## config.mk

```make
export PLATFORM = asap7
export DESIGN_NAME = uart_rx_frame_flat
export DESIGN_NICKNAME = d
export VERILOG_FILES = /design/src/rtl/uart_rx_frame_if.sv /design/src/rtl/uart_rx_frame.sv /design/src/flat_wrapper.sv
export SDC_FILE = /design/constraint.sdc
export NUM_CORES = 1
export LEC_CHECK = 0
export ABC_AREA = 0
export BUFFER_PORTS_ARGS = -buffer_cell BUFx2_ASAP7_75t_R
export CORE_UTILIZATION = 39
export CORNER = TC
export CTS_CLUSTER_SIZE = 30
export DETAILED_ROUTE_END_ITERATION = 8
export GPL_ROUTABILITY_DRIVEN = 1
export HOLD_SLACK_MARGIN = 6.0
export PLACE_DENSITY = 0.62
export SLEW_MARGIN = 10
export SYNTH_ARGS = -nofsm -noshare
export SYNTH_HDL_FRONTEND = slang
export SYNTH_SLANG_ARGS = --single-unit
export TNS_END_PERCENT = 10
```

## constraint.sdc

```tcl
# times in ps, capacitances in fF
create_clock -name clk -period 330 [get_ports clk]
set_clock_uncertainty 20 [all_clocks]
set_input_delay 16.5 -clock clk [delete_from_list [all_inputs] [get_ports clk]]
set_output_delay 16.5 -clock clk [all_outputs]
set_load 2 [all_outputs]
```

## src/rtl/uart_rx_frame_if.sv

```systemverilog
// Signal bundle between the UART RX pad side and the receiver core.
// The master drives the serial line and frame configuration; the slave returns the recovered byte and status pulses.
interface uart_rx_frame_if #(
    parameter int DATA_WIDTH = 8
);
    logic                  RX_IN;
    logic                  PAR_EN;
    logic                  PAR_TYP;
    logic [DATA_WIDTH-1:0] P_DATA;
    logic                  data_valid;
    logic                  par_err;
    logic                  stp_err;

    modport master (
        output RX_IN,
        output PAR_EN,
        output PAR_TYP,
        input  P_DATA,
        input  data_valid,
        input  par_err,
        input  stp_err
    );

    modport slave (
        input  RX_IN,
        input  PAR_EN,
        input  PAR_TYP,
        output P_DATA,
        output data_valid,
        output par_err,
        output stp_err
    );
endinterface

```

## src/rtl/uart_rx_frame.sv

```systemverilog
// UART receiver: oversampled start detect, 3-sample majority vote per bit, LSB-first data,
// optional even/odd parity, stop-bit check, and one-cycle valid/error pulses.
module uart_rx_frame #(
    parameter int DATA_WIDTH = 8,
    parameter int PRESCALE   = 8
) (
    input  logic           clk,
    input  logic           rst,
    uart_rx_frame_if.slave bus
);
    localparam int SYNC_STAGES = 2;
    localparam int ECW = $clog2(PRESCALE);
    localparam int BCW = (DATA_WIDTH > 1) ? $clog2(DATA_WIDTH) : 1;

    localparam logic [ECW-1:0] SAMP_A    = ECW'(PRESCALE / 2 - 1);
    localparam logic [ECW-1:0] SAMP_B    = ECW'(PRESCALE / 2);
    localparam logic [ECW-1:0] SAMP_C    = ECW'(PRESCALE / 2 + 1);
    localparam logic [ECW-1:0] EDGE_LAST = ECW'(PRESCALE - 1);
    localparam logic [BCW-1:0] BIT_LAST  = BCW'(DATA_WIDTH - 1);

    typedef enum logic [2:0] {
        IDLE,
        START,
        DATA,
        PARITY,
        STOP
    } state_t;

    state_t                  state_q,      state_d;
    logic [SYNC_STAGES-1:0]  sync_q,       sync_d;
    logic [ECW-1:0]          edge_cnt_q,   edge_cnt_d;
    logic [BCW-1:0]          bit_cnt_q,    bit_cnt_d;
    logic [DATA_WIDTH-1:0]   shift_q,      shift_d;
    logic [1:0]              samp_q,       samp_d;
    logic                    bit_val_q,    bit_val_d;
    logic                    par_en_q,     par_en_d;
    logic                    par_typ_q,    par_typ_d;
    logic                    par_bad_q,    par_bad_d;
    logic                    armed_q,      armed_d;
    logic [DATA_WIDTH-1:0]   p_data_q,     p_data_d;
    logic                    data_valid_q, data_valid_d;
    logic                    par_err_q,    par_err_d;
    logic                    stp_err_q,    stp_err_d;

    logic rx_s;
    logic vote;
    logic exp_par;
    logic at_samp_a;
    logic at_samp_b;
    logic at_samp_c;
    logic at_end;

    // RX_IN is asynchronous to clk; stage 0 takes the pad, later stages follow the chain.
    for (genvar gi = 0; gi < SYNC_STAGES; gi++) begin : g_sync
        if (gi == 0) begin : g_in
            assign sync_d[gi] = bus.RX_IN;
        end else begin : g_chain
            assign sync_d[gi] = sync_q[gi-1];
        end
    end

    assign rx_s      = sync_q[SYNC_STAGES-1];
    assign at_samp_a = (edge_cnt_q == SAMP_A);
    assign at_samp_b = (edge_cnt_q == SAMP_B);
    assign at_samp_c = (edge_cnt_q == SAMP_C);
    assign at_end    = (edge_cnt_q == EDGE_LAST);

    // Third sample is the live rx_s, so the vote is ready on the last sample cycle itself.
    assign vote    = (samp_q[0] & samp_q[1]) | (samp_q[0] & rx_s) | (samp_q[1] & rx_s);
    assign exp_par = par_typ_q ? ~^shift_q : ^shift_q;

    always_comb begin
        state_d      = state_q;
        edge_cnt_d   = edge_cnt_q;
        bit_cnt_d    = bit_cnt_q;
        shift_d      = shift_q;
        samp_d       = samp_q;
        bit_val_d    = bit_val_q;
        par_en_d     = par_en_q;
        par_typ_d    = par_typ_q;
        par_bad_d    = par_bad_q;
        armed_d      = armed_q;
        p_data_d     = p_data_q;
        data_valid_d = 1'b0;
        par_err_d    = 1'b0;
        stp_err_d    = 1'b0;

        if (state_q != IDLE) begin
            edge_cnt_d = at_end ? '0 : edge_cnt_q + 1'b1;
            if (at_samp_a) begin
                samp_d[0] = rx_s;
            end
            if (at_samp_b) begin
                samp_d[1] = rx_s;
            end
            if (at_samp_c) begin
                bit_val_d = vote;
            end
        end

        unique case (state_q)
            IDLE: begin
                edge_cnt_d = '0;
                // A start is only accepted once the line has been seen high, so a held
                // break after a stop error cannot masquerade as a stream of 0x00 frames.
                if (rx_s) begin
                    armed_d = 1'b1;
                end else if (armed_q) begin
                    state_d    = START;
                    edge_cnt_d = ECW'(1);
                    bit_cnt_d  = '0;
                    par_en_d   = bus.PAR_EN;
                    par_typ_d  = bus.PAR_TYP;
                    par_bad_d  = 1'b0;
                    armed_d    = 1'b0;
                end
            end
            START: begin
                if (at_samp_c && vote) begin
                    state_d    = IDLE;
                    edge_cnt_d = '0;
                    armed_d    = 1'b1;
                end else if (at_end) begin
                    state_d = DATA;
                end
            end
            DATA: begin
                if (at_samp_c) begin
                    shift_d = {vote, shift_q[DATA_WIDTH-1:1]};
                end
                if (at_end) begin
                    if (bit_cnt_q == BIT_LAST) begin
                        bit_cnt_d = '0;
                        state_d   = par_en_q ? PARITY : STOP;
                    end else begin
                        bit_cnt_d = bit_cnt_q + 1'b1;
                    end
                end
            end
            PARITY: begin
                if (at_samp_c) begin
                    par_bad_d = (vote != exp_par);
                end
                if (at_end) begin
                    state_d = STOP;
                end
            end
            STOP: begin
                if (at_end) begin
                    state_d = IDLE;
                    armed_d = bit_val_q;
                    if (!bit_val_q) begin
                        stp_err_d = 1'b1;
                        par_err_d = par_bad_q;
                    end else if (par_bad_q) begin
                        par_err_d = 1'b1;
                    end else begin
                        p_data_d     = shift_q;
                        data_valid_d = 1'b1;
                    end
                end
            end
            default: begin
                state_d    = IDLE;
                edge_cnt_d = '0;
            end
        endcase
    end

    always_ff @(posedge clk or negedge rst) begin
        if (!rst) begin
            state_q      <= IDLE;
            sync_q       <= '1;
            edge_cnt_q   <= '0;
            bit_cnt_q    <= '0;
            shift_q      <= '0;
            samp_q       <= '0;
            bit_val_q    <= 1'b0;
            par_en_q     <= 1'b0;
            par_typ_q    <= 1'b0;
            par_bad_q    <= 1'b0;
            armed_q      <= 1'b0;
            p_data_q     <= '0;
            data_valid_q <= 1'b0;
            par_err_q    <= 1'b0;
            stp_err_q    <= 1'b0;
        end else begin
            state_q      <= state_d;
            sync_q       <= sync_d;
            edge_cnt_q   <= edge_cnt_d;
            bit_cnt_q    <= bit_cnt_d;
            shift_q      <= shift_d;
            samp_q       <= samp_d;
            bit_val_q    <= bit_val_d;
            par_en_q     <= par_en_d;
            par_typ_q    <= par_typ_d;
            par_bad_q    <= par_bad_d;
            armed_q      <= armed_d;
            p_data_q     <= p_data_d;
            data_valid_q <= data_valid_d;
            par_err_q    <= par_err_d;
            stp_err_q    <= stp_err_d;
        end
    end

    assign bus.P_DATA     = p_data_q;
    assign bus.data_valid = data_valid_q;
    assign bus.par_err    = par_err_q;
    assign bus.stp_err    = stp_err_q;

    a_valid_excl_err: assert property (@(posedge clk) disable iff (!rst)
        !(data_valid_q && (par_err_q || stp_err_q)));
    a_valid_one_cycle: assert property (@(posedge clk) disable iff (!rst)
        data_valid_q |=> !data_valid_q);
    a_stp_one_cycle: assert property (@(posedge clk) disable iff (!rst)
        stp_err_q |=> !stp_err_q);
endmodule
```

## src/flat_wrapper.sv

```systemverilog
// flat-port wrapper written by rule: the top's interface ports become plain ports
module uart_rx_frame_flat 
#(
    parameter int DATA_WIDTH = 8,
    parameter int PRESCALE   = 8
)
  (clk, rst, bus_RX_IN, bus_PAR_EN, bus_PAR_TYP, bus_P_DATA, bus_data_valid, bus_par_err, bus_stp_err);
  uart_rx_frame_if #(.DATA_WIDTH(DATA_WIDTH)) bus_i ();
  input  logic clk;
  input  logic rst;
  input wire logic [$bits(bus_i.RX_IN)-1:0] bus_RX_IN;
  input wire logic [$bits(bus_i.PAR_EN)-1:0] bus_PAR_EN;
  input wire logic [$bits(bus_i.PAR_TYP)-1:0] bus_PAR_TYP;
  output wire logic [$bits(bus_i.P_DATA)-1:0] bus_P_DATA;
  output wire logic [$bits(bus_i.data_valid)-1:0] bus_data_valid;
  output wire logic [$bits(bus_i.par_err)-1:0] bus_par_err;
  output wire logic [$bits(bus_i.stp_err)-1:0] bus_stp_err;
  assign bus_i.RX_IN = bus_RX_IN;
  assign bus_i.PAR_EN = bus_PAR_EN;
  assign bus_i.PAR_TYP = bus_PAR_TYP;
  assign bus_P_DATA = bus_i.P_DATA;
  assign bus_data_valid = bus_i.data_valid;
  assign bus_par_err = bus_i.par_err;
  assign bus_stp_err = bus_i.stp_err;
  uart_rx_frame #(.DATA_WIDTH(DATA_WIDTH), .PRESCALE(PRESCALE)) u_core (.clk(clk), .rst(rst), .bus(bus_i));
endmodule
```

## asap7_excerpts/config.mk

```make
# Some lines of asap7/config.mk
# A value set with ?= is a default, which the design's own settings replace.
export DONT_USE_CELLS          = *x1p*_ASAP7* *xp*_ASAP7*
export DONT_USE_CELLS          += SDF* ICG*
export PLACE_DENSITY ?= 0.60
export MIN_ROUTING_LAYER       ?= M2
export MIN_CLK_ROUTING_LAYER   ?= M4
export MAX_ROUTING_LAYER       ?= M7
```

## asap7_excerpts/tech.lef

```lef
# Some lines of asap7/lef/asap7_tech_1x_201209.lef
LAYER M2
  TYPE ROUTING ;
  DIRECTION HORIZONTAL ;
  WIDTH 0.018 ;
  PITCH 0.045 0.036 ;
END M2
LAYER M3
  TYPE ROUTING ;
  DIRECTION VERTICAL ;
  PITCH 0.036 ;
  WIDTH 0.018 ;
END M3
LAYER M4
  TYPE ROUTING ;
  DIRECTION HORIZONTAL ;
  PITCH 0.048 ;
  WIDTH 0.024 ;
END M4
LAYER M5
  TYPE ROUTING ;
  DIRECTION VERTICAL ;
  PITCH 0.048 ;
  WIDTH 0.024 ;
END M5
LAYER M6
  TYPE ROUTING ;
  DIRECTION HORIZONTAL ;
  PITCH 0.064 ;
  WIDTH 0.032 ;
END M6
LAYER M7
  TYPE ROUTING ;
  DIRECTION VERTICAL ;
  PITCH 0.064 ;
  WIDTH 0.032 ;
  TYPE ROUTING ;
  DIRECTION VERTICAL ;
END M7
# Some lines of asap7/lef/asap7sc7p5t_28_R_1x_220121a.lef
SITE asap7sc7p5t
  CLASS CORE ;
  SIZE 0.054 BY 0.270 ;
END asap7sc7p5t
```

## asap7_excerpts/setRC.tcl

```tcl
# Some lines of asap7/setRC.tcl
# kohm/um and fF/um, for estimates until the routed wires are extracted.
set_layer_rc -layer M2 -resistance 4.62311E-02 -capacitance 1.84542E-01
set_layer_rc -layer M3 -resistance 3.63251E-02 -capacitance 1.53955E-01
set_layer_rc -layer M4 -resistance 2.03083E-02 -capacitance 1.89434E-01
set_layer_rc -layer M5 -resistance 1.93005E-02 -capacitance 1.71593E-01
set_layer_rc -layer M6 -resistance 1.18619E-02 -capacitance 1.76146E-01
set_layer_rc -layer M7 -resistance 1.25311E-02 -capacitance 1.47030E-01
set_wire_rc -signal -resistance 3.23151E-02 -capacitance 1.73323E-01
set_wire_rc -clock -resistance 5.13971E-02 -capacitance 1.44549E-01
```

## asap7_excerpts/cells.lib

```liberty
/* Parts of the Liberty data used for synthesis and timing (excerpt, values as in the source). It
   holds, for a selection of cell families, the type with the most total area after synthesis of run
   1. It also covers part of the worst setup path after layout of run 1. Some of that path's arcs
   have their delay table, with only the index points near the path's slews and loads. Of an arc's
   conditions, only those that set its delay on the path are kept. The other tables are samples, cut
   to their first index points. Units and nominal conditions, the same in each file, are given once.
   Everything else is left out. */
/* asap7/lib/NLDM/asap7sc7p5t_AO_RVT_TT_nldm_211120.lib.gz */
library (asap7sc7p5t_AO_RVT_TT_nldm_211120) {
  delay_model : table_lookup;
  capacitive_load_unit (1,ff);
  leakage_power_unit : "1pW";
  time_unit : "1ps";
  voltage_unit : "1V";
  nom_temperature : 25;
  nom_voltage : 0.7;
  operating_conditions (PVT_0P7V_25C) {
    process : 1;
    temperature : 25;
    voltage : 0.7;
  }
  lu_table_template (delay_template_7x7_x1) {
    variable_1 : input_net_transition;
    variable_2 : total_output_net_capacitance;
  }
  cell (AOI21x1_ASAP7_75t_R) {
    area : 0.11664;
    leakage_power () {
      value : 126.959;
    }
    pin (Y) {
      direction : output;
      function : "(!A1 * !B) + (!A2 * !B)";
      timing () {
        related_pin : "A1";
        timing_sense : negative_unate;
        timing_type : combinational;
        cell_fall (delay_template_7x7_x1) {
          index_1 ("40, 80");
          index_2 ("1.44, 2.88, 5.76");
          values ( \
            "19.3821, 25.0564, 34.2292", \
            "25.2465, 32.6864, 45.0458" \
          );
        }
      }
      timing () {
        related_pin : "B";
        timing_sense : negative_unate;
        timing_type : combinational;
        when : "(A1 * !A2)";
        cell_rise (delay_template_7x7_x1) {
          index_1 ("10, 20");
          index_2 ("0.36, 0.72");
          values ( \
            "10.3047, 11.7541", \
            "13.0771, 14.8806" \
          );
        }
      }
    }
    pin (A1) {
      direction : input;
      capacitance : 1.11252;
      rise_capacitance : 1.09883;
      fall_capacitance : 1.11252;
    }
    pin (A2) {
      direction : input;
      capacitance : 0.963289;
      rise_capacitance : 0.963289;
      fall_capacitance : 0.962465;
    }
    pin (B) {
      direction : input;
      capacitance : 1.13437;
      rise_capacitance : 1.13437;
      fall_capacitance : 1.1324;
    }
  }
}
/* asap7/lib/NLDM/asap7sc7p5t_OA_RVT_TT_nldm_211120.lib.gz */
library (asap7sc7p5t_OA_RVT_TT_nldm_211120) {
  lu_table_template (delay_template_7x7_x1) {
    variable_1 : input_net_transition;
    variable_2 : total_output_net_capacitance;
  }
  power_lut_template (power_template_7x7_x1) {
    variable_1 : input_transition_time;
    variable_2 : total_output_net_capacitance;
  }
  cell (OA211x2_ASAP7_75t_R) {
    area : 0.11664;
    pin (Y) {
      direction : output;
      function : "(A1 * B * C) + (A2 * B * C)";
      timing () {
        related_pin : "C";
        timing_sense : positive_unate;
        timing_type : combinational;
        when : "(A1 * A2 * B)";
        cell_fall (delay_template_7x7_x1) {
          index_1 ("20, 40");
          index_2 ("1.44, 2.88, 5.76");
          values ( \
            "42.104, 46.1781, 52.5883", \
            "49.774, 53.8421, 60.2916" \
          );
        }
      }
    }
    pin (A1) {
      direction : input;
      capacitance : 0.488092;
      rise_capacitance : 0.483123;
      fall_capacitance : 0.488092;
    }
    pin (A2) {
      direction : input;
      capacitance : 0.516908;
      rise_capacitance : 0.516651;
      fall_capacitance : 0.516908;
    }
    pin (B) {
      direction : input;
      capacitance : 0.393812;
      rise_capacitance : 0.393812;
      fall_capacitance : 0.387549;
    }
    pin (C) {
      direction : input;
      capacitance : 0.404454;
      rise_capacitance : 0.404454;
      fall_capacitance : 0.395856;
    }
  }
  cell (OA21x2_ASAP7_75t_R) {
    area : 0.10206;
    leakage_power () {
      value : 177.822;
    }
    pin (Y) {
      direction : output;
      function : "(A1 * B) + (A2 * B)";
      internal_power () {
        related_pin : "B";
        when : "(!A1 * A2)";
        rise_power (power_template_7x7_x1) {
          index_1 ("5, 10");
          index_2 ("1.44, 2.88");
          values ( \
            "0.171632, 0.179926", \
            "0.167973, 0.176017" \
          );
        }
      }
    }
    pin (A1) {
      direction : input;
      capacitance : 0.554684;
      rise_capacitance : 0.547145;
      fall_capacitance : 0.554684;
    }
    pin (A2) {
      direction : input;
      capacitance : 0.584891;
      rise_capacitance : 0.583924;
      fall_capacitance : 0.584891;
    }
    pin (B) {
      direction : input;
      capacitance : 0.572654;
      rise_capacitance : 0.572654;
      fall_capacitance : 0.565111;
    }
  }
}
/* asap7/lib/NLDM/asap7sc7p5t_SEQ_RVT_TT_nldm_220123.lib */
library (asap7sc7p5t_SEQ_RVT_TT_nldm_220123) {
  lu_table_template (delay_template_7x7) {
    variable_1 : input_net_transition;
    variable_2 : total_output_net_capacitance;
  }
  power_lut_template (passive_power_template_7x1) {
    variable_1 : input_transition_time;
  }
  cell (DFFASRHQNx1_ASAP7_75t_R) {
    area : 0.37908;
    leakage_power () {
      value : 288.555;
    }
    pin (QN) {
      direction : output;
      function : "IQN";
      timing () {
        related_pin : "CLK";
        timing_sense : non_unate;
        timing_type : rising_edge;
        cell_rise (delay_template_7x7) {
          index_1 ("10, 20, 40");
          index_2 ("5.76, 11.52, 23.04");
          values ( \
            "80.8384, 105.117, 151.12", \
            "84.197, 108.496, 154.343", \
            "89.7751, 114.05, 160.054" \
          );
        }
      }
    }
    pin (CLK) {
      direction : input;
      capacitance : 0.462899;
      rise_capacitance : 0.462899;
      fall_capacitance : 0.461096;
      internal_power () {
        when : "(!D * !RESETN * !SETN * !QN)";
        rise_power (passive_power_template_7x1) {
          index_1 ("5, 10, 20");
          values ( \
            "0.267014, 0.264108, 0.259228" \
          );
        }
      }
    }
    pin (D) {
      direction : input;
      capacitance : 0.561679;
      rise_capacitance : 0.561679;
      fall_capacitance : 0.558755;
    }
    pin (RESETN) {
      direction : input;
      capacitance : 0.73979;
      rise_capacitance : 0.73979;
      fall_capacitance : 0.737324;
    }
    pin (SETN) {
      direction : input;
      capacitance : 1.07945;
      rise_capacitance : 1.07724;
      fall_capacitance : 1.07945;
    }
    ff (IQN,IQNN) {
      clear : "!SETN";
      clocked_on : "CLK";
      next_state : "!D";
      preset : "!RESETN";
    }
  }
}
/* asap7/lib/NLDM/asap7sc7p5t_SIMPLE_RVT_TT_nldm_211120.lib.gz */
library (asap7sc7p5t_SIMPLE_RVT_TT_nldm_211120) {
  lu_table_template (delay_template_7x7_x1) {
    variable_1 : input_net_transition;
    variable_2 : total_output_net_capacitance;
  }
  cell (NAND2x1_ASAP7_75t_R) {
    area : 0.08748;
    pin (Y) {
      direction : output;
      function : "(!A) + (!B)";
      timing () {
        related_pin : "B";
        timing_sense : negative_unate;
        timing_type : combinational;
        cell_fall (delay_template_7x7_x1) {
          index_1 ("80, 160");
          index_2 ("2.88, 5.76, 11.52");
          values ( \
            "30.0204, 43.0511, 62.8081", \
            "38.4652, 56.308, 82.4591" \
          );
        }
      }
    }
    pin (A) {
      direction : input;
      capacitance : 0.990183;
      rise_capacitance : 0.990183;
      fall_capacitance : 0.953971;
    }
    pin (B) {
      direction : input;
      capacitance : 0.990331;
      rise_capacitance : 0.988843;
      fall_capacitance : 0.990331;
    }
  }
  cell (NOR2x2_ASAP7_75t_R) {
    area : 0.1458;
    pin (Y) {
      direction : output;
      function : "(!A * !B)";
      timing () {
        related_pin : "B";
        timing_sense : negative_unate;
        timing_type : combinational;
        cell_rise (delay_template_7x7_x1) {
          index_1 ("40, 80, 160");
          index_2 ("5.76, 11.52");
          values ( \
            "27.949, 39.6375", \
            "36.6688, 52.0416", \
            "47.5992, 68.4126" \
          );
        }
      }
    }
    pin (A) {
      direction : input;
      capacitance : 1.93079;
      rise_capacitance : 1.86264;
      fall_capacitance : 1.93079;
    }
    pin (B) {
      direction : input;
      capacitance : 2.05083;
      rise_capacitance : 2.05083;
      fall_capacitance : 2.04352;
    }
  }
}
```

## Use of the excerpt's cells after synthesis of run 1

Instances and area:

| library cell | count | area of all instances (um2) |
|---|---|---|
| DFFASRHQNx1 | 37 | 14.026 |
| OA21x2 | 16 | 1.633 |
| AOI21x1 | 12 | 1.400 |
| NAND2x1 | 14 | 1.225 |
| OA211x2 | 5 | 0.583 |
| NOR2x2 | 2 | 0.292 |
| other types (29) | 103 | 9.958 |
| all cells | 189 | 29.116 |

## Cell delays on the worst setup path of the routed design of run 1

Loads are pin plus wire capacitance. Wire resistance can move a delay away from a plain table lookup.

| launch | value |
|---|---|
| path kind | reg-to-reg |
| launch clock arrival | 52.2 ps |

Arc by arc:

| library cell | pins | edges | wire delay to the input (ps) | input slew (ps) | load (fF) | cell delay (ps) | output arrival (ps) |
|---|---|---|---|---|---|---|---|
| DFFASRHQNx1 | CLK -> QN | rise -> rise | 0.0 | 35.4 | 9.64 | 104.0 | 156.2 |
| NAND2x1 | B -> Y | rise -> fall | 1.5 | 100.3 | 4.43 | 39.7 | 197.4 |
| NOR2x2 | B -> Y | fall -> rise | 0.3 | 52.3 | 10.87 | 41.0 | 238.7 |
| AOI21x1 | A1 -> Y | rise -> fall | 0.7 | 61.3 | 3.00 | 29.5 | 268.9 |
| OA211x2 | C -> Y | fall -> fall | 0.2 | 34.7 | 1.19 | 47.0 | 316.1 |
| AOI21x1 | B -> Y | fall -> rise | 0.1 | 14.4 | 0.59 | 12.6 | 328.8 |

| end of the path | value |
|---|---|
| arrival | 328.8 ps |
| required time | 349.0 ps |
| path slack | 20.2 ps |

==> run metrics, run 1 <==
Die Height=10.6 um; reg-to-reg setup timing slack=between 20 and 25 ps; post-synthesis instance total=roughly 190; number of primary I/O pins=16; remaining antenna violation count=0; final slew viol count=0; Total Routing Usage GR=around 5.1%; tightest slew margin relative to the limit=68.6%; leakage power of the design=roughly 24 nW; vias after detailed routing=roughly 1,900; dpl cell area=~33 um^2; max-capacitance violation count=0; first-pass GRT wire length=approximately 760 um; combinational family with the most area after synthesis=compound AO/OA/AOI/OAI gates; worst hold path type=input port to asynchronous set/reset pin; Layout area overhead=20.4%; Top cell by count, worst path=AOI21x1_ASAP7_75t_R; final design area excluding fillers=between 30 and 40 um^2; placement row count=31; leftover overflow at the end of global routing=0; number of design rule violations left after detail routing=0; standard cell with the maximum stage delay on the critical path=DFFASRHQNx1_ASAP7_75t_R; wire length the detailed router placed on M2=between 150 and 200 um; Clock Tree Root=BUFx2_ASAP7_75t_R; Cell variety after synth=35; CP Data Required Time=~350 ps; number of antenna diodes=0; post-CTS clock slew at the launch and capture registers of the worst setup and hold paths=~36 ps; top achievable clock speed=approximately 3.2 GHz; kind of critical path=register to register; Starting Density=between 40% and 50%; setup repair after global routing missed its margin=false; drt via density=5.78; arrival time at the worst endpoint=~330 ps; number of inserted filler cells in the final layout=390; final HPWL from detailed placement=~330 um; final-layout setup total negative slack=0 ps; adder and majority cell fraction of the synthesized area=0.451%; simple logic cell fraction of the synthesized area=between 10% and 20%; routed length per placed instance=roughly 1.4 um; number of buffers created by CTS=5; power per standard cell area=roughly 18,000 mW/mm^2; M3 wire length=210 um; post-synthesis sequential element count=37; floorplan core area=a little over 70 um^2; netlist area before placement=~29 um^2; share of cells above drive strength 1=approximately 34%; critical path capture point type=register; peak ir drop on the vdd network=4.13 mV; DR iter-0 viols=75; cell chain of the critical path=NAND2x1, NOR2x2, AOI21x1, OA211x2, AOI21x1; length of routed M4 wiring=32 um; xor-xnor portion of the synthesized cell area=roughly 6.2%; Least-Margin Pin Slew=about 100 ps; worst stage delay on the critical path=104 ps; worst-case clock buffer depth=2; Critical Path Fanout Max=12; final RePlAce weighted congestion=between 0.5 and 0.6; TritonCTS sink count=37; kind of start point of the critical path=register; share of the synthesized area in compound gates (AO/OA/AOI/OAI)=a little under 20%; Final nets=266; setup violators final=0; Clock Latency Late Sink=~53 ps; input/output buffers=15; Warnings, synthesis=1; CTS-repair resized insts=0; highest metal layer with signal wires=M5; H-tree depth=2; status=completed; register area share after synthesis=roughly 48%; maximum number of pins on one net before global-route repair=21; clock tree from TritonCTS=done; synthesized area divided by synthesized cell count=approximately 0.15 um^2; final wirelength=about 450 um; hold buffers post-CTS=17; shortest period the worst path allows=approximately 310 ps; via count of the first global-routing pass=between 1,500 and 2,000; final hold violation count=0; setup repair bufs after CTS=0; Pre-antenna DRT Iters=3; Final Cycle Share=between 90% and 100%; Die Area=~110 um^2; width of the die=roughly 11 um
## layout make-up
| class | count | area, um^2 | share of cell area, % |
|---|---|---|---|
| tie | 37 | 1.62 | 4.62 |
| timing repair buffer | 36 | 2.68 | 7.65 |
| clock buffer | 7 | 0.744 | 2.12 |
| inverter | 27 | 1.21 | 3.45 |
| sequential | 37 | 14.0 | 40.0 |
| multi-input combinational | 117 | 12.9 | 36.7 |
| tap | 62 | 1.81 | 5.16 |
| clock inverter | 1 | 0.102 | 0.291 |
## where the power goes
part	total [mW]	internal, mW	switching, mW
Clock	0.0865	0.0402	0.0463
Combinational	0.302	0.166	0.135
Sequential	0.227	0.166	0.0610
Total	0.616	0.373	0.243
## path summary, 6_finish.rpt
check	start	to	depth (start not counted)
max	u_core.state_q[2]	u_core.state_q[1]	5
min	rst	u_core.shift_q[5]	5
max reg2reg	u_core.state_q[2]	u_core.state_q[1]	5
min reg2reg	u_core.sync_q[0]	u_core.sync_q[1]	1
max in group asynchronous	rst	u_core.sync_q[0]	5
min in group clk	bus_PAR_EN	u_core.par_en_q	5
## through the flow
step                      power, mW  util (%)  std cells  worst slack, ps  hold WS [ps]
after detailed placement      0.526      45.9        299             24.4          1.99
after global routing          0.640      48.8        324             14.2          7.43
after CTS                     0.619      48.8        324             24.1          6.63
after floorplan               0.505         -        225             62.1         -30.2
after global placement        0.526      45.9        299             27.9          1.96
final                         0.616      48.8        324             20.2          8.03
## worst max-delay path: cells and delay by family (launching register included)
| family | cells | cell delay (ps) |
|---|---|---|
| DFF | 1 | 104 |
| and+or+nand+nor | 2 | 81 |
| AOI/OAI and AO/OA | 3 | 89 |
## synthesized netlist by cell type
| cell | count | area (um^2) |
|---|---|---|
| DFFASRHQNx1_ASAP7_75t_R | 37 | 14.0 |
| INVx1_ASAP7_75t_R | 26 | 1.14 |
| OA21x2_ASAP7_75t_R | 16 | 1.63 |
| NAND2x1_ASAP7_75t_R | 14 | 1.22 |
| AND3x1_ASAP7_75t_R | 12 | 1.05 |
| AOI21x1_ASAP7_75t_R | 12 | 1.40 |
| AO21x1_ASAP7_75t_R | 9 | 0.787 |
| XNOR2x2_ASAP7_75t_R | 8 | 1.28 |
| OR3x1_ASAP7_75t_R | 6 | 0.525 |
| NOR2x1_ASAP7_75t_R | 5 | 0.437 |
| OA211x2_ASAP7_75t_R | 5 | 0.583 |
| OAI21x1_ASAP7_75t_R | 5 | 0.583 |
| OR4x1_ASAP7_75t_R | 5 | 0.510 |
| BUFx6f_ASAP7_75t_R | 3 | 0.437 |
| AND4x1_ASAP7_75t_R | 2 | 0.204 |
| NAND2x2_ASAP7_75t_R | 2 | 0.292 |
| NOR2x2_ASAP7_75t_R | 2 | 0.292 |
| OR2x2_ASAP7_75t_R | 2 | 0.175 |
| XNOR2x1_ASAP7_75t_R | 2 | 0.350 |
| AND2x2_ASAP7_75t_R | 1 | 0.0875 |
| AND3x4_ASAP7_75t_R | 1 | 0.204 |
| AO21x2_ASAP7_75t_R | 1 | 0.102 |
| BUFx12f_ASAP7_75t_R | 1 | 0.262 |
| BUFx2_ASAP7_75t_R | 1 | 0.0729 |
| BUFx3_ASAP7_75t_R | 1 | 0.0875 |
| BUFx4f_ASAP7_75t_R | 1 | 0.117 |
| INVx3_ASAP7_75t_R | 1 | 0.0729 |
| MAJx2_ASAP7_75t_R | 1 | 0.131 |
| NOR3x1_ASAP7_75t_R | 1 | 0.160 |
| OA22x2_ASAP7_75t_R | 1 | 0.146 |
| OA31x2_ASAP7_75t_R | 1 | 0.219 |
| OA33x2_ASAP7_75t_R | 1 | 0.146 |
| OR2x6_ASAP7_75t_R | 1 | 0.175 |
| TIEHIx1_ASAP7_75t_R | 1 | 0.0437 |
| XOR2x2_ASAP7_75t_R | 1 | 0.160 |
## layout by cell type, fill, tap and decap left out, types with 2 or more instances in the layout
cell                     synthesis  layout
NOR2x2_ASAP7_75t_R               2       2
NOR2x1_ASAP7_75t_R               5       5
BUFx2_ASAP7_75t_R                1      37
NAND2x1_ASAP7_75t_R             14      14
XNOR2x1_ASAP7_75t_R              2       2
NAND2x2_ASAP7_75t_R              2       2
OR3x1_ASAP7_75t_R                6       6
OA211x2_ASAP7_75t_R              5       5
DFFASRHQNx1_ASAP7_75t_R         37      37
AOI21x1_ASAP7_75t_R             12      12
OR4x1_ASAP7_75t_R                5       5
AND3x1_ASAP7_75t_R              12      12
BUFx3_ASAP7_75t_R                1       4
AO21x1_ASAP7_75t_R               9       9
OR2x2_ASAP7_75t_R                2       2
XNOR2x2_ASAP7_75t_R              8       8
OA21x2_ASAP7_75t_R              16      16
AND4x1_ASAP7_75t_R               2       2
OAI21x1_ASAP7_75t_R              5       5
TIEHIx1_ASAP7_75t_R              1      37
INVx1_ASAP7_75t_R               26      26
## cell families (layout without fill, tap and decap cells)
family                   Yosys count  after routing
buffers and inverters             34             71
XOR/XNOR                          11             11
other                              1             37
adder cells (fa/ha/maj)            1              1
AO/OA/AOI/OAI                     51             51
flip-flops                        37             37
AND/OR/NAND/NOR                   54             54
## sequential cells by signal, summed over array words and instances, names as in the netlist
register,flops
u_core.par_typ_q,1
u_core.bus.data_valid,1
u_core.bus.par_err,1
u_core.armed_q,1
u_core.state_q,3
u_core.bit_cnt_q,3
u_core.edge_cnt_q,3
u_core.par_en_q,1
u_core.shift_q,8
u_core.par_bad_q,1
u_core.samp_q,2
u_core.bus.stp_err,1
u_core.bus.P_DATA,8
u_core.sync_q,2
u_core.bit_val_q,1
## routing by layer
layer	vias to the layer above	GRT usage (%)
M1	732	-
M7	-	0
M2	1059	12.3
M3	71	9.44
M6	0	0
M4	12	1.91
M5	0	1.43
(Power assumes the default switching activity.)
==> inputs of run 2 (changes only) <==
==> constraint.sdc (replaced) <==
# times in ps, capacitances in fF
create_clock -name clk -period 334 [get_ports clk]
set_clock_uncertainty 20 [all_clocks]
set_input_delay 16.7 -clock clk [delete_from_list [all_inputs] [get_ports clk]]
set_output_delay 16.7 -clock clk [all_outputs]
set_load 2 [all_outputs]
==> run 2 against run 1 <==
Effect of this change: non-clock buffer count did not move; via count fell by 0.21%; total power down 0.92%; final cell count did not move; clock power is 1% higher.
==> run metrics, run 2 (synthesized netlist as in run 1, its figures left out) <==
status=completed; worst hold path type=input port to register; highest-utilization routing layer at the global route stage=M2; tightest slew margin relative to the limit=69.4%; peak ir drop on the vdd network=4.04 mV; remaining antenna violation count=0; setup repair bufs after CTS=0; dpl cell area=~33 um^2; width of the die=10.6 um; final-layout setup total negative slack=0 ps; max-capacitance violation count=0; hold buffers post-CTS=16; floorplan core area=about 72 um^2; setup violators final=0; leftover overflow at the end of global routing=0; H-tree depth=2; shortest period the worst path allows=between 300 and 400 ps; reg-to-reg setup timing slack=between 20 and 30 ps; Die Area=113 um^2; Min-Delay Path Depth=5; Least-Margin Pin Slew=slightly below 100 ps; M2 GRT Util=approximately 12%; arrival time at the worst endpoint=between 300 and 400 ps; top achievable clock speed=~3.2 GHz; Pre-antenna DRT Iters=4; Die Height=~11 um; Clock Latency Late Sink=around 54 ps; M3 capacity usage during global routing=a little under a tenth; first-pass GRT wire length=between 700 and 800 um; final HPWL from detailed placement=around 330 um; DR iter-0 viols=30; input/output buffers=15; Layout area overhead=20.4%; number of inserted filler cells in the final layout=roughly 390; final RePlAce weighted congestion=about 0.58; number of primary I/O pins=16; capturing point of the worst reg2reg path=u_core.state_q[1]; M3 wire length=216 um; post-CTS clock slew at the launch and capture registers of the worst setup and hold paths=between 30 and 40 ps; final hold violation count=0; kind of start point of the critical path=register; placement row count=31; critical path capture point type=register; length of routed M4 wiring=around 31 um; routed length per placed instance=~1.4 um; worst hold slack=between 8 and 9 ps; share of cells above drive strength 1=34.0%; power per standard cell area=about 17,000 mW/mm^2; clock tree from TritonCTS=done; Final Cycle Share=between 90% and 100%; drt via density=between 5 and 6; TritonCTS sink count=37; setup repair after global routing missed its margin=false; M4 demand-to-capacity share in global routing=under 10%; Total Routing Usage GR=under 10%; vias after detailed routing=1,870; maximum number of pins on one net before global-route repair=21; path depth of the worst reg2reg path=5; via count of the first global-routing pass=1,718; final design area excluding fillers=35.1 um^2; CP Data Required Time=between 300 and 400 ps; CTS-repair resized insts=0; final wirelength=450 um; Starting Density=around 41%; Critical Path Fanout Max=12; worst-case clock buffer depth=2; leakage power of the design=23.8 nW; wire length the detailed router placed on M2=approximately 190 um; worst hold start=bus_PAR_EN; Clock Tree Root=BUFx2_ASAP7_75t_R; final slew viol count=0; number of design rule violations left after detail routing=0; number of buffers created by CTS=5; Final nets=between 200 and 300; end point of the most critical hold path=u_core.par_en_q; commonest cells after routing, fill and taps aside=37 x BUFx2_ASAP7_75t_R, 37 x DFFASRHQNx1_ASAP7_75t_R, 37 x TIEHIx1_ASAP7_75t_R, 26 x INVx1_ASAP7_75t_R, 16 x OA21x2_ASAP7_75t_R; kind of critical path=register to register; R2R Path Start=u_core.state_q[2]; number of antenna diodes=0
run 2: worst max-delay path by stage:
stage / start / to / slack (ps)
floorplan: u_core.edge_cnt_q[0] / u_core.bus.P_DATA[0] / 66
global placement: u_core.state_q[2] / u_core.state_q[1] / 32
detailed placement: u_core.state_q[2] / u_core.state_q[1] / 28
CTS: u_core.state_q[2] / u_core.state_q[1] / 27
global route: u_core.state_q[2] / u_core.state_q[1] / 16
finish: u_core.state_q[2] / u_core.state_q[1] / 26
run 2: critical path: stages, from the launching register on:
cell	delay (ps)
DFFASRHQNx1_ASAP7_75t_R	103
NAND2x1_ASAP7_75t_R	39
NOR2x2_ASAP7_75t_R	41
AOI21x1_ASAP7_75t_R	29
OA211x2_ASAP7_75t_R	47
AOI21x1_ASAP7_75t_R	13
run 2: metal layers:
metal / vias up / share of wire (%)
M1: 732 / -
M2: 1056 / 42
M3: 68 / 48
M4: 14 / 6.9
M5: 0 / 2.4
M6: 0 / 0
M7: - / 0
run 2: stage by stage:
step                std cells  utilization, %  setup WS, ps  power, mW
finish                    324            48.8          26.3      0.610
global route              324            48.8          15.8      0.633
CTS                       323            48.7          26.6      0.613
detailed placement        299            45.9          28.1      0.520
global placement          299            45.9          32.0      0.519
floorplan                 225               -          66.1      0.499
run 2: area by class of cell:
cell class | count | area [um^2] | share of cell area, %
Clock buffer | 7 | 0.773 | 2.20
Clock inverter | 1 | 0.0875 | 0.249
Inverter | 27 | 1.21 | 3.45
Multi-Input combinational cell | 117 | 12.9 | 36.7
Sequential cell | 37 | 14.0 | 40.0
Tap cell | 62 | 1.81 | 5.16
Tie cell | 37 | 1.62 | 4.62
Timing Repair Buffer | 36 | 2.68 | 7.65
run 2: report_power, final:
| part | leakage [nW] | switching, mW | internal [mW] |
|---|---|---|---|
| Combinational | 16.8 | 0.134 | 0.164 |
| Clock | 1.06 | 0.0457 | 0.0417 |
| Sequential | 5.88 | 0.0601 | 0.164 |
| Total | 23.8 | 0.239 | 0.370 |
==> inputs of run 3 (changes only) <==
--- a/config.mk
+++ b/config.mk
@@ -13,7 +13,8 @@
 export DETAILED_ROUTE_END_ITERATION = 8
 export GPL_ROUTABILITY_DRIVEN = 1
 export HOLD_SLACK_MARGIN = 6.0
-export PLACE_DENSITY = 0.62
+export PLACE_DENSITY_LB_ADDON = 0.08
+export SKIP_CTS_REPAIR_TIMING = 1
 export SLEW_MARGIN = 10
 export SYNTH_ARGS = -nofsm -noshare
 export SYNTH_HDL_FRONTEND = slang
==> run 3 against run 2 <==
Effect of this change: first-iteration DRC count decreased by 23%; maximum frequency rose by 3.9%; global-route usage up 0.32 points; die area unchanged; highest routed layer unchanged; count of clock-buffer cells in the layout up 1.
==> run metrics, run 3 (synthesized netlist as in run 1, its figures left out) <==
final wirelength=approximately 470 um; Min-Delay Path Depth=5; Starting Density=approximately two fifths; width of the die=10.6 um; number of inserted filler cells in the final layout=401; area taken by multi-input logic gates=around 13 um^2; worst stage delay on the critical path=between 90 and 100 ps; DP Worst Slack=around 44 ps; reg-to-reg setup timing slack=38 ps; number of antenna diodes=0; final hold violation count=0; vias after detailed routing=roughly 1,900; utilization after layout=about 50%; setup repair after global routing missed its margin=false; final-layout setup total negative slack=0 ps; CP Data Required Time=roughly 350 ps; arrival time at the worst endpoint=312 ps; Die Height=approximately 11 um; TritonCTS sink count=37; number of design rule violations left after detail routing=0; drt via density=between 5 and 6; routed length per placed instance=~1.4 um; top achievable clock speed=roughly 3.4 GHz; path depth of the worst reg2reg path=4; worst-case clock buffer depth=2; DR iter-0 viols=23; critical path capture point type=register; via count of the first global-routing pass=1,628; remaining antenna violation count=0; floorplan core area=71.9 um^2; Critical Path Fanout Max=12; max-capacitance violation count=0; placement row count=31; leakage power of the design=24.0 nW; final RePlAce weighted congestion=0.554; number of buffers created by CTS=5; post-CTS clock slew at the launch and capture registers of the worst setup and hold paths=approximately 32 ps; Final nets=about 270; Seq pwr share=36.1%; kind of critical path=register to register; Die Area=about 110 um^2; tightest slew margin relative to the limit=between 70% and 80%; Critical Path Start=u_core.state_q[0]; commonest cells after routing, fill and taps aside=40 x BUFx2_ASAP7_75t_R, 37 x DFFASRHQNx1_ASAP7_75t_R, 37 x TIEHIx1_ASAP7_75t_R, 26 x INVx1_ASAP7_75t_R, 16 x OA21x2_ASAP7_75t_R; input/output buffers=15; register area=roughly 14 um^2; switching part of the total=about two fifths; Layout area overhead=21.2%; worst hold start=bus_PAR_EN; peak ir drop on the vdd network=3.42 mV; capturing point of the worst reg2reg path=u_core.shift_q[6]; Clock Tree Root=BUFx2_ASAP7_75t_R; worst hold path type=input port to register; Clk network pwr share=between 10% and 20%; Clock Latency Late Sink=approximately 52 ps; status=completed; Least-Margin Pin Slew=81.0 ps; net switching power=about 0.24 mW; Int Pwr=between 0.3 and 0.4 mW; H-tree depth=2; power per standard cell area=around 17,000 mW/mm^2; final HPWL from detailed placement=~350 um; leading cell type in the layout, fill and taps excluded=BUFx2_ASAP7_75t_R; number of primary I/O pins=16; share of cells above drive strength 1=roughly a third; kind of start point of the critical path=register; clock tree from TritonCTS=done; end point of the most critical hold path=u_core.par_en_q; R2R Path Start=u_core.state_q[0]; Pre-antenna DRT Iters=2; standard cell with the maximum stage delay on the critical path=DFFASRHQNx1_ASAP7_75t_R; leftover overflow at the end of global routing=0; shortest period the worst path allows=roughly 300 ps; Final Cycle Share=about nine tenths; setup slack of the critical path after layout=37.9 ps; final slew viol count=0; maximum number of pins on one net before global-route repair=22; setup violators final=0; Total Routing Usage GR=around 5.4%; share of power burned in combinational logic=49.9%; first-pass GRT wire length=774 um; cell chain of the critical path=NAND2x1, NOR2x2, NAND2x2, OA21x2
-- run 3: cell count changes in the layout (fill, tap and decap cells not counted) --
cell | previous run | this run
BUFx3_ASAP7_75t_R | 4 | 5
INVx4_ASAP7_75t_R | 1 | 0
BUFx2_ASAP7_75t_R | 37 | 40
-- run 3: how the worst max path moves through the flow --
stage          slack (ps)              endpoint  depth (start not counted)
2_1_floorplan          66  u_core.bus.P_DATA[0]                          6
3_3_place_gp           46   u_core.bit_cnt_q[1]                          6
3_5_place_dp           44     u_core.state_q[1]                          5
4_1_cts                41     u_core.state_q[0]                          5
5_1_grt                30     u_core.shift_q[6]                          4
6_report               38     u_core.shift_q[6]                          4
-- run 3: area by class of cell --
cell class / instances / area share, %
sequential: 37 / 39.8
clock buffer: 8 / 2.40
timing repair buffer: 39 / 8.26
multi-input combinational: 117 / 36.4
tie: 37 / 4.59
inverter: 27 / 3.43
tap: 62 / 5.12
-- run 3: power groups by stage --
stage | clock network [mW] | registers [mW] | logic, mW
floorplan | 0 | 0.211 | 0.287
global placement | 0 | 0.225 | 0.299
detailed placement | 0 | 0.225 | 0.298
CTS | 0.0872 | 0.221 | 0.299
global route | 0.0912 | 0.225 | 0.320
finish | 0.0852 | 0.220 | 0.304
-- run 3: worst max-delay path: cells and delay by family (launching register included) --
kind	cells	cell delay (ps)
AOI/OAI and AO/OA	1	32
DFF	1	95
and+or+nand+nor	3	130
-- run 3: stage by stage --
stage	cells	total power, mW	cell area (um^2)	hold WS [ps]
6_report	327	0.610	35.3	12.6
5_1_grt	327	0.636	35.3	10.3
4_1_cts	308	0.607	33.9	-60.9
3_5_place_dp	300	0.522	33.1	2.19
3_3_place_gp	300	0.524	33.1	2.21
2_1_floorplan	225	0.499	30.7	-30.0
-- run 3: per-layer routing --
| layer | global-route usage, % | vias to the layer above | share of wire, % | routed length (um) |
|---|---|---|---|---|
| M1 | - | 736 | - | - |
| M2 | 13.7 | 1060 | 44 | 207 |
| M3 | 9.50 | 65 | 46 | 215 |
| M4 | 1.95 | 13 | 7.5 | 35 |
| M5 | 1.50 | 0 | 2.1 | 10 |
| M6 | 0 | 0 | 0 | 0 |
| M7 | 0 | - | 0 | 0 |
